**config.mk**
```make
export PLATFORM = ihp-sg13g2
export DESIGN_NAME = instr_fetch_unit
export DESIGN_NICKNAME = d
export VERILOG_FILES = /design/src/rtl/instr_fetch_unit.sv
export SDC_FILE = /design/constraint.sdc
export NUM_CORES = 2
export LEC_CHECK = 0
export BUFFER_PORTS_ARGS = -buffer_cell sg13g2_buf_2
export CAP_MARGIN = 20
export CORE_ASPECT_RATIO = 0.9
export CORE_UTILIZATION = 67
export DETAILED_ROUTE_END_ITERATION = 10
export GPL_ROUTABILITY_DRIVEN = 0
export PLACE_DENSITY = 0.93
export REMOVE_ABC_BUFFERS = 1
export SYNTH_ARGS = -nofsm -noshare
export SYNTH_HDL_FRONTEND = slang
export SYNTH_SLANG_ARGS = --single-unit
```
**constraint.sdc**
```tcl
create_clock -name clk -period 5.7 [get_ports clk]
set_clock_uncertainty 0.05 [all_clocks]
set_input_delay 0.855 -clock clk [delete_from_list [all_inputs] [get_ports clk]]
set_output_delay 0.855 -clock clk [all_outputs]
set_load 0.02 [all_outputs]
```
**src/rtl/instr_fetch_unit.sv**
```systemverilog
// Fetch stage of the 8-bit single-cycle CPU: program counter, 256x8 instruction
// memory with a load port, run/halt sequencer and a saturating retired-instruction counter.
module instr_fetch_unit #(
  parameter int ADDR_W = 8,
  parameter int CNT_W  = 16
) (
  input  logic              clk,
  input  logic              reset_n,
  input  logic              load_we,
  input  logic [ADDR_W-1:0] load_addr,
  input  logic [7:0]        load_data,
  input  logic              start,
  input  logic              stall,
  input  logic              branch,
  output logic [ADDR_W-1:0] pc,
  output logic [7:0]        instr,
  output logic              instr_valid,
  output logic              halted,
  output logic [CNT_W-1:0]  retired
);

  localparam int DEPTH = 1 << ADDR_W;

  typedef enum logic [1:0] {IDLE, RUN, HALT} state_t;

  state_t            state_reg;
  logic [ADDR_W-1:0] pc_reg;
  logic [CNT_W-1:0]  retired_reg;
  logic              instr_valid_reg;
  logic              halted_reg;

  logic [7:0]        mem [DEPTH];

  logic [5:0]        off;
  logic              jump_self;
  logic [ADDR_W-1:0] pc_inc;
  logic [ADDR_W-1:0] pc_target;
  logic [CNT_W-1:0]  retired_inc;

  // Instruction read is combinational so the decoder sees mem[pc] in the same cycle.
  assign instr       = mem[pc_reg];
  assign off         = instr[5:0];
  assign jump_self   = &off;
  assign pc_inc      = pc_reg + ADDR_W'(1);
  assign pc_target   = pc_inc + {{(ADDR_W-6){off[5]}}, off};
  assign retired_inc = (&retired_reg) ? retired_reg : retired_reg + CNT_W'(1);

  always_ff @(posedge clk) begin
    if (state_reg == IDLE && load_we) begin
      mem[load_addr] <= load_data;
    end
  end

  always_ff @(posedge clk or negedge reset_n) begin
    if (!reset_n) begin
      state_reg       <= IDLE;
      pc_reg          <= '0;
      retired_reg     <= '0;
      instr_valid_reg <= 1'b0;
      halted_reg      <= 1'b0;
    end else begin
      case (state_reg)
        IDLE, HALT: begin
          if (start) begin
            state_reg       <= RUN;
            pc_reg          <= '0;
            retired_reg     <= '0;
            instr_valid_reg <= 1'b1;
            halted_reg      <= 1'b0;
          end
        end
        RUN: begin
          if (!stall) begin
            retired_reg <= retired_inc;
            if (branch && jump_self) begin
              // A jump to itself is the program's way of saying it is done.
              state_reg       <= HALT;
              instr_valid_reg <= 1'b0;
              halted_reg      <= 1'b1;
            end else if (branch) begin
              pc_reg <= pc_target;
            end else begin
              pc_reg <= pc_inc;
            end
          end
        end
        default: begin
          state_reg       <= IDLE;
          instr_valid_reg <= 1'b0;
          halted_reg      <= 1'b0;
        end
      endcase
    end
  end

  assign pc          = pc_reg;
  assign retired     = retired_reg;
  assign instr_valid = instr_valid_reg;
  assign halted      = halted_reg;

endmodule

```
Word level (Yosys, flattened, before mapping)
Memories as Yosys holds them, arrays and structs flattened.
Index checks and enable logic that the tools add are counted.
Widths: inputs -> output; s select.
Operators by class
  equal/unequal tests: 7
  multiplexer cells: 23
  reductions and logical operators: 10
  add/sub/neg operators: 3
Operator list (number)
  $mux 16: 3
  $mux 8: 4
  $pmux 16 s2: 1
  $add 16x1->16 const B: 1
  $pmux 8 s2: 1
  $reduce_and 16->1: 1
  $ne 2x2->1 const B: 5
  $add 8x1->8 const B: 1
  $add 8x8->8: 1
  $mux 1: 8
  $reduce_and 4->1: 2
  $mux 2: 3
  $reduce_and 6->1: 1
  $pmux 1 s2: 2
  $pmux 2 s2: 1
  $reduce_and 3->1: 1
  $eq 2x1->1 const B: 1
  $eq 2x2->1 const B: 1
  $logic_and 1x1->1: 2
  $logic_not 2->1: 1
  $reduce_bool 2->1: 1
  $reduce_or 2->1: 1
Word-level totals
  output and inout port bits: 34
  logic and storage cells: 49
  input bits: 22
  memories kept: 1
  register bits: 28
  memory bits (writable): 2048
Memory list
  mem: depth 256, bits a word 8, read ports 1, clocked after memory_dff 0, write ports 1, line 32  | logic [7:0] mem [DEPTH];

Depth between registers and ports, before layout
  word-level depth: 6
  gate-level depth with buffers: 27
  gate-level depth less buffers: 14

Worst setup path before layout
Ideal clock, no wire load.
  path type: reg-to-output
  start point: register pc_reg[0] (netlist: pc[0])
  end point: output port instr[6]
  slack: 2.173 ns
  data arrival time: 2.622 ns
  cell stages (with the launch flop): 14
  buffers on the path: 9
  required time: 4.795 ns
  cell sequence: dfrbpq_1 -> buf_16 -> buf_16 -> buf_16 -> buf_16 -> buf_8 -> buf_4 -> buf_1 -> buf_1 -> buf_1 -> mux4_1 -> mux4_1 -> mux4_1 -> mux4_1
Between the ends
  word-level cells in the longest chain between the ends: 1
RTL lines
  start, declared: line 27  | logic [ADDR_W-1:0] pc_reg;
  start signal, assigned: line 81  | pc_reg <= pc_target;
  start signal, assigned: line 83  | pc_reg <= pc_inc;
  $mem_v2 256x8
  end, declared: line 16  | output logic [7:0] instr,
Every way passes these cells.

Worst setup path after layout
  start point: register pc_reg[1] (netlist: pc[1])
  end point: output port instr[3]
The elaborated chain is that of the path after synthesis.

==> metrics <==
most common cell after layout, fill and taps aside=mux2_1; Area Growth Syn to Fin=15.7%; htree depth=6; max reg flops=between 2000 and 2500; Largest delay share family, worst path=buffers and inverters; post-CTS sizing=0; Post-Syn Area=between 150000 and 200000 um^2; Metal4 wire len=39300 um; CP Depth=14; Leak=around 5400 nW; R2R cell count=19; Setup CP Type=reg -> out; Core Box Area=about 260000 um^2; Clock Power Share=32.3%; Hold Fails Final Rpt=0; Netlist cell types=39; Detailed Place HPWL=273000 um; Syn Area/Cell=around 27 um^2; sequential area share after synthesis=between 50% and 60%; # rows=between 100 and 150; Crit path required time=around 4.8 ns; Die H=roughly 520 um; vias in the first global route=about 66000; Worst-Margin Slew=between 1 and 1.5 ns; CTS sink cnt=around 2100; clk slew on worst S/H paths=around 0.030 ns; drt drc=0; design internal power=approximately 0.034 W; combinational share of power=between 20% and 30%; TNS Setup=0 ns; Metal3 wire len=between 150000 and 200000 um; CP max stage delay=between 0.3 and 0.4 ns; DP Area=around 190000 um^2; Buffers on Ports=55; Hold Path Depth=1; DR pass1 iterations=6; Power Density=between 200 and 250 nW/um^2; Sw Ratio=20.1%; worst hold margin=0.264 ns; Total GRT Usage=between 10% and 20%; fmax=just over 0.2 GHz; root buf cell=buf_16; drt total wl=about 420000 um; critical path arrival=approximately 4.0 ns; sequential power share=between 40% and 50%; CP endpoint kind=output port; fin crit share=roughly 86%; max cap viols=0; Psw=approximately 0.0085 W; min Tclk post-route=just under 5 ns; clock latency on the worst-skew pair=about 0.46 ns; fin area=between 200000 and 250000 um^2; chip width=between 500 and 600 um; Initial Utilization=roughly two thirds; WP buf/inv=8; Max stage delay cell, worst path=a221oi_1; setup violators final=0; WL/cell=~47 um; CP Cell Sequence=buf_2 > buf_1 > buf_1 > buf_1 > buf_1 > buf_1 > mux4_1 > mux4_1 > mux2_1 > o21ai_1 > o21ai_1 > a221oi_1 > inv_1 > buf_2; Synth top area share=a little under three fifths; Syn. warnings=1; Startpoint Class=flip-flop; ANT cells=0; most frequent cells in the layout=2164 x mux2_1, 2074 x dfrbpq_1, 2048 x tiehi, 619 x buf_1, 554 x mux4_1; maximum root-to-sink buffer count=4; cell taking the most area after synthesis=dfrbpq_1; Via density=~7.3; Post-synth top flop=dfrbpq_1; placed cells=approximately 8500; max-fanout violation count=1; first-pass GRT wire length=approximately 600000 um; non-filler cells, final=about 9000; initial antenna violation count=2; Setup Buffers After CTS=0; Final Slew Violations=0; Rel. slew slack=58.5%; RSZ-0062 raised after global routing=false; Die ar.=around 300000 um^2; Metal2 wire length=202000 um; CTS tree=done; share of cells above drive strength 1=slightly above 5%; PnR Total Power=approximately 0.042 W; CP Max Fanout=8; DRT iter0 DRCs=5612; via count=roughly 65000; largest net degree at the start of global routing=17; TAP cells=0; Synth area leaders=dfrbpq_1 57%, mux2_1 22%, mux4_1 12%; cell count after synthesis=6560; status=finished with violations; hold_buf cts=0; flops & latches, synth=between 2000 and 2500; IO Pins=between 50 and 60; nets=approximately 9000; maximum vdd drop=~3700 uV; min-delay worst type=reg -> reg; Final ANT Viol Nets=0; failing checks=fanout limit; total grt overflow=0; TritonCTS Buffers=roughly 340; Most Frequent Cell on Critical Path=buf_1
[power groups by stage]
stage          clock network, W  registers, W  logic, W
2_1_floorplan                 0        0.0208    0.0108
3_3_place_gp                  0        0.0203   0.00806
3_5_place_dp                  0        0.0203   0.00814
4_1_cts                  0.0136        0.0201   0.00830
5_1_grt                  0.0141        0.0201   0.00870
6_report                 0.0137        0.0201   0.00851
[cell type report]
class,instances,area [um^2]
Fill cell,7913,58600
Timing Repair Buffer,700,5250
Tie cell,2048,14900
Clock inverter,1,5.44
Clock buffer,354,16100
Inverter,21,118
Multi-Input combinational cell,3643,68500
Sequential cell,2074,102000
[cell usage after synthesis, types with 16 or more instances]
| cell type | number |
|---|---|
| buf_8 | 41 |
| nor2b_1 | 33 |
| a22oi_1 | 39 |
| a21oi_1 | 51 |
| nor2_1 | 281 |
| nand4_1 | 18 |
| nand2_1 | 155 |
| buf_2 | 50 |
| nand2b_1 | 59 |
| inv_1 | 19 |
| dfrbpq_1 | 2074 |
| buf_4 | 60 |
| nand3_1 | 35 |
| or2_1 | 18 |
| nor4_1 | 16 |
| mux4_1 | 554 |
| mux2_1 | 2164 |
| buf_1 | 644 |
| buf_16 | 26 |
| o21ai_1 | 103 |
| and2_1 | 29 |
| a221oi_1 | 35 |
[worst register-to-register path, stage delays in order, from the launching register on]
cell	delay, ns
dfrbpq_1	0.38
buf_8	0.18
buf_1	0.14
buf_2	0.19
buf_2	0.24
buf_1	0.37
mux4_1	0.33
mux2_1	0.19
a221oi_1	0.17
a21o_1	0.19
a221oi_1	0.16
a221oi_1	0.56
o21ai_1	0.20
o21ai_1	0.24
nor3_2	0.13
a221oi_1	0.24
a21oi_2	0.16
mux2_2	0.18
a221oi_1	0.13
nor2b_2	0.13
[path summary, 6_finish.rpt]
kind,start,end,slack [ns]
max in group asynchronous,reset_n,retired[13],4.46
hold / removal,mem[48][4],mem[48][4],0.26
setup / recovery,pc[1],instr[3],0.80
min in group asynchronous,reset_n,retired[4],0.58
hold reg to reg,mem[48][4],mem[48][4],0.26
setup reg to reg,pc[0],pc[7],1.02
[per-stage QoR]
| stage | setup slack (ns) | util (%) |
|---|---|---|
| after global placement | 1.48 | 71.8 |
| after detailed placement | 1.32 | 71.8 |
| after global routing | 0.473 | 77.9 |
| after floorplan | -12.73 | - |
| after CTS | 0.723 | 77.9 |
| final | 0.795 | 77.9 |
[metal layers]
layer / up-vias / GRT usage, % / part of all wire (%)
Metal3: 3953 / 26.1 / 42
Metal5: - / 0.282 / 0.65
Metal1: 28600 / - / -
Metal2: 32100 / 41.7 / 48
Metal4: 166 / 3.01 / 9.4
[logic make-up after synthesis]
kind of cell    share of synthesized area, %
other cells                          0.00407
flops                                   57.0
buf+inv                                 4.63
compound gates                          1.37
simple gates                            3.14
xor+xnor                              0.0244
mux                                     33.9
No activity file was read; power rests on OpenSTA's default activity.
